### src/rtl/jpeg_pkg.sv
// jpeg_pkg: shared port typedefs, FIFO output-stage states and pointer-width helper.
package jpeg_pkg;
  typedef logic [9:0] dataPort_t;
  typedef logic signed [11:0] dctPort_t;
  typedef logic [15:0] codePort_t;
  typedef enum logic [1:0] {IDLE, FETCH, VALID} out_state_t;
  function automatic int fifo_ptr_w(input int depth);
    return $clog2(depth);
  endfunction
  localparam int FIFO_PTR_W = fifo_ptr_w(8);
endpackage

### src/rtl/fifoRd_if.sv
// fifoRd_if: read-side handshake of the FWFT FIFO.
interface fifoRd_if #(parameter int DW = 10);
  logic en;
  logic [DW-1:0] data;
  logic empty;
  modport syncTx(input en, output data, empty);
  modport syncRx(output en, input data, empty);
endinterface

### src/rtl/fifoWr_if.sv
// fifoWr_if: write-side handshake of the FWFT FIFO.
interface fifoWr_if #(parameter int DW = 10);
  logic en;
  logic [DW-1:0] data;
  logic full;
  modport syncRx(input en, data, output full);
  modport syncTx(output en, data, input full);
endinterface

### src/rtl/ramRd_if.sv
// ramRd_if: RAM synchronous read port.
interface ramRd_if #(parameter int DW = 10, parameter int AW = 3);
  logic en;
  logic [AW-1:0] addr;
  logic [DW-1:0] data;
  modport Tx(input en, addr, output data);
  modport Rx(output en, addr, input data);
endinterface

### src/rtl/ramWr_if.sv
// ramWr_if: RAM write port.
interface ramWr_if #(parameter int DW = 10, parameter int AW = 3);
  logic en;
  logic [AW-1:0] addr;
  logic [DW-1:0] data;
  modport Tx(output en, addr, data);
  modport Rx(input en, addr, data);
endinterface

### src/rtl/sdp_ram.sv
// sdp_ram: simple dual-port RAM with registered read data.
module sdp_ram #(
  parameter int DATA_WIDTH = 10,
  parameter int DEPTH = 8
) (
  input logic clk,
  ramWr_if.Rx wr,
  ramRd_if.Tx rd
);
  logic [DATA_WIDTH-1:0] mem [DEPTH];
  always_ff @(posedge clk) begin
    if (wr.en) mem[wr.addr] <= wr.data;
    if (rd.en) rd.data <= mem[rd.addr];
  end
endmodule

### src/rtl/sync_fifo_fwft.sv
// sync_fifo_fwft: first-word-fall-through FIFO built from a sync-read RAM plus an output register.
module sync_fifo_fwft
  import jpeg_pkg::*;
#(
  parameter int DATA_WIDTH = 10,
  parameter int DEPTH = 8
) (
  input  logic                       clk,
  input  logic                       rst_n,
  input  logic                       wr_en,
  input  logic [DATA_WIDTH-1:0]      wr_data,
  output logic                       full,
  input  logic                       rd_en,
  output logic [DATA_WIDTH-1:0]      rd_data,
  output logic                       empty,
  output logic [$clog2(DEPTH):0]     level,
  output logic                       overflow,
  output logic                       underflow
);
  localparam int AW = fifo_ptr_w(DEPTH);
  localparam int LW = AW + 1;
  fifoWr_if #(.DW(DATA_WIDTH)) wr_bus ();
  fifoRd_if #(.DW(DATA_WIDTH)) rd_bus ();
  ramWr_if #(.DW(DATA_WIDTH), .AW(AW)) ram_wr ();
  ramRd_if #(.DW(DATA_WIDTH), .AW(AW)) ram_rd ();
  out_state_t state, state_nxt;
  logic [AW-1:0] wr_ptr, rd_ptr;
  logic [LW-1:0] ram_cnt, level_nxt;
  logic [DATA_WIDTH-1:0] rd_q;
  logic full_r, wr_acc, pop, ram_ne, fetch;
  assign wr_bus.en = wr_en;
  assign wr_bus.data = wr_data;
  assign wr_bus.full = full_r;
  assign full = wr_bus.full;
  assign rd_bus.en = rd_en;
  assign rd_bus.data = rd_q;
  assign rd_bus.empty = (state != VALID);
  assign rd_data = rd_bus.data;
  assign empty = rd_bus.empty;
  assign wr_acc = wr_bus.en & ~full_r;
  assign pop = rd_bus.en & ~rd_bus.empty;
  assign ram_ne = (ram_cnt != '0);
  // a RAM read is issued whenever the output register is (or is about to be) free
  assign fetch = ram_ne & ((state == IDLE) | pop);
  assign level_nxt = level + LW'(wr_acc) - LW'(pop);
  assign ram_wr.en = wr_acc;
  assign ram_wr.addr = wr_ptr;
  assign ram_wr.data = wr_bus.data;
  assign ram_rd.en = fetch;
  assign ram_rd.addr = rd_ptr;
  sdp_ram #(.DATA_WIDTH(DATA_WIDTH), .DEPTH(DEPTH)) u_ram (
    .clk(clk),
    .wr(ram_wr),
    .rd(ram_rd)
  );
  always_comb begin
    state_nxt = state;
    unique case (state)
      IDLE:    state_nxt = ram_ne ? FETCH : IDLE;
      FETCH:   state_nxt = VALID;
      VALID:   state_nxt = pop ? (ram_ne ? FETCH : IDLE) : VALID;
      default: state_nxt = IDLE;
    endcase
  end
  always_ff @(posedge clk or negedge rst_n) begin
    if (!rst_n) begin
      state <= IDLE;
      wr_ptr <= '0;
      rd_ptr <= '0;
      ram_cnt <= '0;
      level <= '0;
      full_r <= 1'b0;
      overflow <= 1'b0;
      underflow <= 1'b0;
      rd_q <= '0;
    end else begin
      state <= state_nxt;
      wr_ptr <= wr_ptr + AW'(wr_acc);
      rd_ptr <= rd_ptr + AW'(fetch);
      ram_cnt <= ram_cnt + LW'(wr_acc) - LW'(fetch);
      level <= level_nxt;
      full_r <= (level_nxt == LW'(DEPTH));
      overflow <= wr_bus.en & full_r;
      underflow <= rd_bus.en & rd_bus.empty;
      if (state == FETCH) rd_q <= ram_rd.data;
    end
  end
endmodule

### config.mk
export PLATFORM = ihp-sg13g2
export DESIGN_NAME = sync_fifo_fwft
export DESIGN_NICKNAME = d
export VERILOG_FILES = /design/src/rtl/jpeg_pkg.sv /design/src/rtl/fifoRd_if.sv /design/src/rtl/fifoWr_if.sv /design/src/rtl/ramRd_if.sv /design/src/rtl/ramWr_if.sv /design/src/rtl/sdp_ram.sv /design/src/rtl/sync_fifo_fwft.sv
export SDC_FILE = /design/constraint.sdc
export NUM_CORES = 1
export LEC_CHECK = 0
export BUFFER_PORTS_ARGS = -buffer_cell sg13g2_buf_2
export CORE_AREA = 35 35 194 197
export DETAILED_ROUTE_END_ITERATION = 7
export DIE_AREA = 0 0 229 232
export GPL_TIMING_DRIVEN = 0
export PLACE_DENSITY = 0.67
export SLEW_MARGIN = 10
export SYNTH_ARGS = -nofsm -noshare
export SYNTH_HDL_FRONTEND = slang
export SYNTH_SLANG_ARGS = --single-unit
### constraint.sdc
create_clock -name clk -period 1.05 [get_ports clk]
set_input_delay 0.105 -clock clk [delete_from_list [all_inputs] [get_ports clk]]
set_output_delay 0.105 -clock clk [all_outputs]
set_load 0.02 [all_outputs]
==> impl_metrics.tcl, run 1 <==
set metrics [dict create \
    diodes 0 \
    core_area_um2 25200 \
    ff2ff_path_depth 7 \
    clk_path_buf_depth 3 \
    synthCells 391 \
    period_minus_slack_ns 1.05 \
    fin_ws_ns -0.00488 \
    r2r-start "full$_DFF_PN0_" \
    dieArea_um2 53100 \
    hold_ws_ns 0.0394 \
    grt_max_degree 17 \
    maxSlewViolCount 0 \
    path_class "reg2reg" \
    wl_per_cell_um 30.5 \
    worst_pin_slew_ns 0.257 \
    via_per_inst 5.79 \
    path_clk_slew_ns 0.02 \
    cp_max_fo 6 \
    synth_area_leaders "dfrbpq_1 (59%), mux2_1 (17%), mux4_1 (7.7%)" \
    cap_violations 0 \
    placed_cells_incl_taps 524 \
    drt_iter0_markers 114 \
    required_ns 1.29 \
    post-route-util_pct 52.9 \
    outcome "finished with violations" \
    fmax_mhz 948 \
    max_stage_delay_ns 0.19 \
    numCtsBuffers 49 \
    r2r-end "level[3]$_DFF_PN0_" \
    holdCritStartpoint "wr_data[1]" \
    antenna_found_initial 0 \
    critical_path_buf_inv_count 2 \
    clock_skew_ns 0.00295 \
    vdd_drop_max_v 0.0227 \
    final_nets 611 \
    setup_viol_count_final 1 \
    grt_pass1_vias 3861 \
    clk_latency_ns 0.36 \
    cp_data_arrival_time_ns 1.29 \
    leakage_nw 873 \
    holdPathStages 2 \
    initial_core_util_pct 39.5 \
    grt_use_metal4_pct 0.224 \
    synth_top_area_cell "dfrbpq_1" \
    seq_area_um2 5840 \
    min_to "u_ram.mem[1][1]$_DFFE_PP_" \
    cp_top_family "simple AND/OR/NAND/NOR gates" \
    synth_seq_cells 119 \
    cts_root_buffer "buf_8" \
    drv_fanout 1 \
    fill_cells 1272 \
    rrSetupSlack_ns -0.005 \
    cts_tree "done" \
    drt-total-wl_mm 18.4 \
    startpoint "full$_DFF_PN0_" \
    drive_above_1_share_pct 24.8 \
    layout_common_cells "dfrbpq_1 (116), mux2_1 (92), tiehi (90), buf_8 (57), buf_1 (33)" \
    ys_seq_area_share_pct 58.6 \
    busiest_layer "Metal2" \
    layout.cells.non_filler 604 \
    ant_nets 0 \
    cts.sinks 119 \
    final_hold_viol_count 0 \
    worst_path_most_repeated_cell "buf_8" \
    io_pins 32 \
    path_cells "nand2b_2 -> buf_8 -> buf_8 -> nand3_1 -> nor2_2 -> a22oi_1 -> xnor2_1" \
    cp-start-kind "flop" \
    gp_congestion 0.499 \
    synth_top_cell_area_share_pct 58.6 \
    grt_use_metal2_pct 11.0 \
    netlist_area_um2 9950 \
    die_y_um 232 \
    port_buffers 21 \
    cts_max_level 5 \
    grt_pass1_wl_mm 27.5 \
    rsz0062_at_grt "true" \
    cp_slowest_cell "dfrbpq_2" \
    synth.distinct_cells 31 \
    multi_input_area_um2 3670 \
    die_w_um 229 \
    dp_hpwl_mm 12.8 \
    power.density_nw_per_um2 1720 \
    syn2layout_area_growth_pct 34.0 \
    final_common_cell "dfrbpq_1" \
    grt.metal3_usage_pct 7.54 \
    drc 0 \
    maxSlewHeadroom_pct 89.7 \
    grt_usage_pct 4.61 \
    grt_overflow_total 0 \
    tns_ns -0.00488 \
    finalPower_mw 22.9 \
    nWellTaps 0 \
    hp-class "in2reg" \
    synthFlopType "dfrbpq_1" \
    yosysWarnings 1 \
    num_rows 42 \
    via_count 3496 \
    cp-end-kind "flop" \
    drt-pass1-iter-count 4 \
    violations "max-fanout violations, negative setup slack" \
    avgSynthCellArea_um2 25.5 \
    min_period_over_period_pct 100 \
]
## worst max path at each step
stage	end	slack, ns	cells past startpoint
2_1_floorplan	u_ram.mem[3][0]$_DFFE_PP_	0.06	5
3_3_place_gp	u_ram.rd.data[0]$_DFFE_PP_	-0.08	6
3_5_place_dp	u_ram.rd.data[7]$_DFFE_PP_	-0.52	7
4_1_cts	u_ram.mem[2][8]$_DFFE_PP_	-0.03	6
5_1_grt	level[2]$_DFF_PN0_	-0.07	7
6_report	level[3]$_DFF_PN0_	-0.005	7
## state kept, by name, summed over array words and instances (netlist names)
name and count:
state 2, ram_rd.addr 3, full 1, u_ram.rd.data 10
ram_wr.addr 3, overflow 1, ram_cnt 4, underflow 1
u_ram.mem 80, level 4, rd_data 10
## kinds of logic after synthesis
family,synth area share (%)
flops,58.6
mux,24.4
simple gates,6.60
buf+inv,5.38
compound gates,3.33
xor+xnor,1.60
other cells,0.0729
## power by group
part	switching [mW]	total [mW]	internal, mW
clock	1.77	6.30	4.53
sequential	0.761	10.1	9.31
combinational	2.64	6.58	3.93
## synth_stat cells, types with 2 or more instances
cell type  instances
nor3_2             4
buf_2              7
xor2_1             3
and2_1             2
a22oi_1            4
nand2b_2           2
o21ai_1            4
xnor2_1            8
nor2b_1           13
nand2b_1           2
buf_4              7
inv_1              6
nor2_1            19
nand2_1           11
buf_8             10
dfrbpq_1         119
nor2b_2            2
a21o_1             2
nor3_1             3
mux4_1            20
mux2_1            92
nor4_2             2
a21oi_1           25
buf_1             14
nand3_1            4
## final cells by class
class	count	share of cell area, %
buffer	36	3.85
clock inverter	9	0.367
timing repair buffer	68	8.13
multi-input combinational	227	27.5
tie	90	4.90
clock buffer	49	11.3
inverter	6	0.245
sequential	119	43.7
## metal layers
metal	vias up	wire [um]	part of all wire [%]
Metal5	-	0	0
Metal4	0	502	2.7
Metal3	62	8030	44
Metal2	1601	9860	54
Metal1	1833	-	-
## through the flow
stage               instance area (um2)  setup WS (ns)
floorplan                         10600         0.0615
global placement                  10800        -0.0796
detailed placement                11000         -0.516
CTS                               13000        -0.0321
global route                      13300        -0.0656
finish                            13300       -0.00488
## repair_timing
item / 4_1_cts / 5_1_grt
setup endpoints to repair: 88 / 86
gates resized for setup: 63 / 23
hold buffers: 3 / 0
setup buffers: 12 / 10
pin swaps: 3 / 11
hold endpoints to repair: 3 / 0
Note: power is estimated with default switching activity, not from simulation.
==> inputs of run 2 (changes only) <==
--- a/config.mk
+++ b/config.mk
@@ -11,6 +11,7 @@
 export DIE_AREA = 0 0 229 232
 export GPL_TIMING_DRIVEN = 0
 export PLACE_DENSITY = 0.67
+export SKIP_LAST_GASP = 1
 export SLEW_MARGIN = 10
 export SYNTH_ARGS = -nofsm -noshare
 export SYNTH_HDL_FRONTEND = slang
==> run 2 against run 1 <==
The run still ends with max-fanout violations, negative setup slack unresolved. Critical path depth is the same. Wire length about the same. Register-to-register slack about the same. Worst setup slack lost 0.0081 ns. Clock skew about the same. Via count is 0.40% higher. Sequential share of layout area barely moved. First-iteration DRC count is 16% higher. Clock power about the same. Worst hold slack about the same. Critical endpoint is now level[2]$_DFF_PN0_.
==> impl_metrics.tcl, run 2 (synthesis results as in run 1) <==
set metrics [dict create \
    path_cells "nand2b_2 -> buf_8 -> buf_8 -> nand3_1 -> nor2_2 -> a22oi_1 -> xnor2_1" \
    cp_slowest_cell "dfrbpq_2" \
    cts_tree "done" \
    vdd_drop_max_v 0.0227 \
    violations "max-fanout violations, negative setup slack" \
    holdCritStartpoint "wr_data[1]" \
    wl_per_cell_um 30.4 \
    die_w_um 229 \
    grt_pass1_wl_mm 27.5 \
    die_y_um 232 \
    power.density_nw_per_um2 1720 \
    via_per_inst 5.81 \
    maxSlewViolCount 0 \
    grt_overflow_total 0 \
    cp-end-kind "flop" \
    port_buffers 21 \
    gp_congestion 0.499 \
    seq_power_share_pct 43.9 \
    cp_data_arrival_time_ns 1.30 \
    via_count 3510 \
    nWellTaps 0 \
    grt_max_degree 17 \
    io_pins 32 \
    cts_max_level 5 \
    drt-total-wl_mm 18.4 \
    fin_ws_ns -0.0130 \
    startpoint "full$_DFF_PN0_" \
    final_nets 611 \
    final_area_um2 13300 \
    num_rows 42 \
    rsz0062_at_grt "true" \
    clk_latency_ns 0.36 \
    worst_pin_slew_ns 0.249 \
    path_clk_slew_ns 0.02 \
    p_int_mw 17.8 \
    final_common_cell "dfrbpq_1" \
    grt_usage_pct 4.61 \
    core_area_um2 25200 \
    antenna_found_initial 0 \
    place_ws_ns -0.516 \
    cp_top_family "simple AND/OR/NAND/NOR gates" \
    worst_path_most_repeated_cell "buf_8" \
    maxSlewHeadroom_pct 90.1 \
    setup_viol_count_final 2 \
    layout_common_cells "dfrbpq_1 (116), mux2_1 (92), tiehi (90), buf_8 (56), buf_1 (33)" \
    drv_fanout 1 \
    wl_metal2_mm 9.90 \
    drc 0 \
    cts.sinks 119 \
    cap_violations 0 \
    post-route-util_pct 52.8 \
    period_minus_slack_ns 1.06 \
    finalPower_mw 22.9 \
    drive_above_1_share_pct 24.8 \
    drt-pass1-iter-count 4 \
    dpl-instance-area_um2 11000 \
    switching_share_pct 22.6 \
    path_class "reg2reg" \
    ant_nets 0 \
    min_period_over_period_pct 101 \
    syn2layout_area_growth_pct 33.9 \
    outcome "finished with violations" \
    fmax_mhz 941 \
    diodes 0 \
    clk_path_buf_depth 3 \
    combPwrFrac_pct 28.6 \
    cp_max_fo 6 \
    cts_root_buffer "buf_8" \
    power_switching_mw 5.18 \
    dieArea_um2 53100 \
    r2r-start "full$_DFF_PN0_" \
    leakage_nw 873 \
    grt_pass1_vias 3856 \
    wl_metal4_um 394 \
    largest_reg_flops 80 \
    drt_iter0_markers 132 \
    tns_ns -0.0200 \
    clock_skew_ns 0.00292 \
    metal3_length_mm 8.08 \
    cp-start-kind "flop" \
    max_stage_delay_ns 0.19 \
    numCtsBuffers 49 \
    clockPowerShare_pct 27.5 \
    dp_hpwl_mm 12.8 \
    final_hold_viol_count 0 \
    hp-class "in2reg" \
    initial_core_util_pct 39.5 \
    critical_path_buf_inv_count 2 \
    regMostFlops "u_ram.mem" \
    required_ns 1.29 \
]
-- run 2: cell type report --
| class | instances | area (um2) |
|---|---|---|
| Clock buffer | 49 | 1500 |
| Tie cell | 90 | 653 |
| Fill cell | 1276 | 11900 |
| Buffer | 36 | 513 |
| Timing Repair Buffer | 68 | 1070 |
| Multi-Input combinational cell | 227 | 3670 |
| Inverter | 6 | 32.7 |
| Clock inverter | 9 | 49.0 |
| Sequential cell | 119 | 5840 |
-- run 2: timing repair --
action                                 4_1_cts  5_1_grt
hold buffers                                 3        0
setup endpoints to repair                   88       86
gates resized for setup                     61       24
endpoints found under the hold margin        4        0
setup buffers                               12        9
pin swaps                                    3       10
-- run 2: worst paths after layout --
path	end	slack (ns)	cells after the start
setup / recovery	level[2]$_DFF_PN0_	-0.01	7
hold / removal	u_ram.mem[1][1]$_DFFE_PP_	0.04	2
setup reg to reg	level[2]$_DFF_PN0_	-0.01	7
hold reg to reg	level[2]$_DFF_PN0_	0.29	1
max in group asynchronous	level[2]$_DFF_PN0_	0.23	4
min in group asynchronous	rd_data[4]$_DFFE_PN0P_	0.31	2
-- run 2: power by group through the flow --
| stage | combinational (mW) | sequential, mW | clock [mW] |
|---|---|---|---|
| 2_1_floorplan | 4.27 | 10.0 | 0 |
| 3_3_place_gp | 5.44 | 10.0 | 0 |
| 3_5_place_dp | 5.76 | 10.1 | 0 |
| 4_1_cts | 6.26 | 10.1 | 6.33 |
| 5_1_grt | 7.09 | 10.2 | 6.61 |
| 6_report | 6.57 | 10.1 | 6.30 |
-- run 2: worst reg2reg max path, stage delays in order (launching register included) --
cell and delay [ns]:
dfrbpq_2 0.19, nand2b_2 0.11, buf_8 0.09, buf_8 0.07
nand3_1 0.14, nor2_2 0.12, a22oi_1 0.12, xnor2_1 0.11
-- run 2: routing by layer --
metal	global-route usage (%)	part of all wire, %
Metal4	0.224	2.1
Metal2	11.0	54
Metal3	7.52	44
Metal5	0	0
-- run 2: stage by stage --
| stage | hold slack, ns | cells |
|---|---|---|
| CTS | 0.0167 | 595 |
| global placement | 0.275 | 501 |
| detailed placement | 0.283 | 524 |
| finish | 0.0392 | 604 |
| global route | 0.0265 | 604 |
| floorplan | 0.192 | 480 |
==> inputs of run 3 (changes only) <==
--- a/config.mk
+++ b/config.mk
@@ -6,11 +6,11 @@
 export NUM_CORES = 1
 export LEC_CHECK = 0
 export BUFFER_PORTS_ARGS = -buffer_cell sg13g2_buf_2
-export CORE_AREA = 35 35 194 197
+export CORE_AREA = 35 35 205 208
 export DETAILED_ROUTE_END_ITERATION = 7
-export DIE_AREA = 0 0 229 232
+export DIE_AREA = 0 0 240 243
 export GPL_TIMING_DRIVEN = 0
-export PLACE_DENSITY = 0.67
+export PLACE_DENSITY = 0.61
 export SKIP_LAST_GASP = 1
 export SLEW_MARGIN = 10
 export SYNTH_ARGS = -nofsm -noshare
==> run 3 against run 2 <==
The run still ends with max-fanout violations, negative setup slack unresolved. Sequential share of layout area about the same. Maximum frequency is 0.53% lower. Critical endpoint is now full$_DFF_PN0_. Critical path depth is 2 higher. Total power is 0.63% higher.
==> impl_metrics.tcl, run 3 (synthesis results as in run 1) <==
set metrics [dict create \
    cp-end-kind "flop" \
    clk_path_buf_depth 3 \
    power.density_nw_per_um2 1730 \
    final_hold_viol_count 0 \
    cap_violations 0 \
    final_common_cell "dfrbpq_1" \
    cts_tree "done" \
    dieArea_um2 58300 \
    leakage_nw 1100 \
    ff2ff_path_depth 9 \
    min_period_over_period_pct 102 \
    path_class "reg2reg" \
    outcome "finished with violations" \
    cts_max_level 5 \
    wl_metal4_um 433 \
    vdd_drop_max_v 0.0177 \
    layout_common_cells "dfrbpq_1 (116), mux2_1 (92), tiehi (90), buf_8 (58), buf_1 (33)" \
    cp_max_fo 5 \
    cp-start-kind "flop" \
    top_layer_used "Metal4" \
    path_cells "nand2b_2 -> buf_8 -> buf_2 -> nand3_1 -> buf_2 -> buf_1 -> nor2_1 -> o21ai_1 -> nand2b_1" \
    cts_root_buffer "buf_8" \
    grt_pass1_vias 3806 \
    fill_cells 1580 \
    port_buffers 21 \
    syn2layout_area_growth_pct 33.9 \
    clk_latency_ns 0.37 \
    max_stage_delay_ns 0.19 \
    grt_overflow_total 0 \
    numCtsBuffers 49 \
    post-route-util_pct 46.1 \
    drt-total-wl_mm 19.0 \
    path_clk_slew_ns 0.02 \
    cp_slowest_cell "dfrbpq_2" \
    setup_viol_count_final 1 \
    tns_ns -0.0186 \
    core_area_um2 28900 \
    worst_path_most_repeated_cell "buf_2" \
    fmax_mhz 936 \
    io_pins 32 \
    antenna_found_initial 0 \
    drive_above_1_share_pct 25.6 \
    largest_reg_flops 80 \
    required_ns 1.30 \
    final_area_um2 13300 \
    worst_pin_slew_ns 0.234 \
    regMostFlops "u_ram.mem" \
    nWellTaps 0 \
    grt_usage_pct 4.42 \
    clock_skew_ns 0.00400 \
    ant_nets 0 \
    holdPathStages 2 \
    drc 0 \
    layout.cells.non_filler 605 \
    final_nets 612 \
    grt_pass1_wl_mm 28.4 \
    via_count 3523 \
    die_w_um 240 \
    placed_cells_incl_taps 525 \
    gp_congestion 0.484 \
    drt_iter0_markers 123 \
    cts.sinks 119 \
    num_rows 45 \
    dpl-instance-area_um2 11000 \
    wl_metal2_mm 10.2 \
    via_per_inst 5.82 \
    grt_max_degree 17 \
    dp_hpwl_mm 13.2 \
    maxSlewViolCount 0 \
    cp_data_arrival_time_ns 1.32 \
    drv_fanout 1 \
    wl_per_cell_um 31.4 \
    diodes 0 \
    metal3_length_mm 8.38 \
    violations "max-fanout violations, negative setup slack" \
    hp-class "in2reg" \
    rsz0062_at_grt "true" \
    fin_ws_ns -0.0186 \
    maxSlewHeadroom_pct 90.7 \
    die_y_um 243 \
    drt-pass1-iter-count 4 \
    initial_core_util_pct 34.4 \
    period_minus_slack_ns 1.07 \
]
-- run 3: per-stage QoR --
step	worst slack [ns]	power, mW	hold WS [ns]
5_1_grt	-0.0791	24.1	0.0290
4_1_cts	-0.0253	22.8	0.0193
2_1_floorplan	0.0615	14.3	0.192
6_report	-0.0186	23.1	0.0385
3_3_place_gp	-0.109	15.6	0.275
3_5_place_dp	-0.536	15.9	0.276
-- run 3: worst paths after layout --
check	start	endpoint	slack (ns)
max in group asynchronous	rst_n	ram_cnt[3]$_DFF_PN0_	0.39
worst min-delay path	wr_data[0]	u_ram.mem[4][0]$_DFFE_PP_	0.04
min in group asynchronous	rst_n	state[1]$_DFF_PN0_	0.08
worst max-delay path	full$_DFF_PN0_	full$_DFF_PN0_	-0.02
worst min register to register	u_ram.rd.data[2]$_DFFE_PP_	u_ram.rd.data[2]$_DFFE_PP_	0.31
worst max register to register	full$_DFF_PN0_	full$_DFF_PN0_	-0.02
-- run 3: layout make-up --
type	instances	area, um2	area share [%]
Multi-Input combinational cell	227	3680	27.6
Clock inverter	9	49.0	0.367
Sequential cell	119	5840	43.8
Buffer	36	537	4.03
Clock buffer	49	1500	11.3
Inverter	6	32.7	0.245
Timing Repair Buffer	69	1040	7.81
Tie cell	90	653	4.90
-- run 3: per-layer routing --
metal	up-vias	track usage, %
Metal5	-	0
Metal4	0	0
Metal3	59	7.18
Metal2	1630	10.9
Metal1	1834	-
-- run 3: repair_timing --
item                                   CTS  global route
hold buffers                             2             0
setup endpoints to repair               96            85
resized for setup                       63            26
setup buffers                           11            11
pin swaps                                4            11
endpoints found under the hold margin    3             0
-- run 3: worst max-delay path, delay by kind of cell, from the launching register on --
family	cells	cell delay [ns]
buf+inv	4	0.35
flops	1	0.19
simple gates	4	0.33
compound gates	1	0.08
-- run 3: report_power, final --
part | switching (mW) | internal, mW | total (mW)
sequential | 0.775 | 9.31 | 10.1
clock | 1.78 | 4.53 | 6.31
combinational | 2.73 | 3.96 | 6.69
total | 5.29 | 17.8 | 23.1
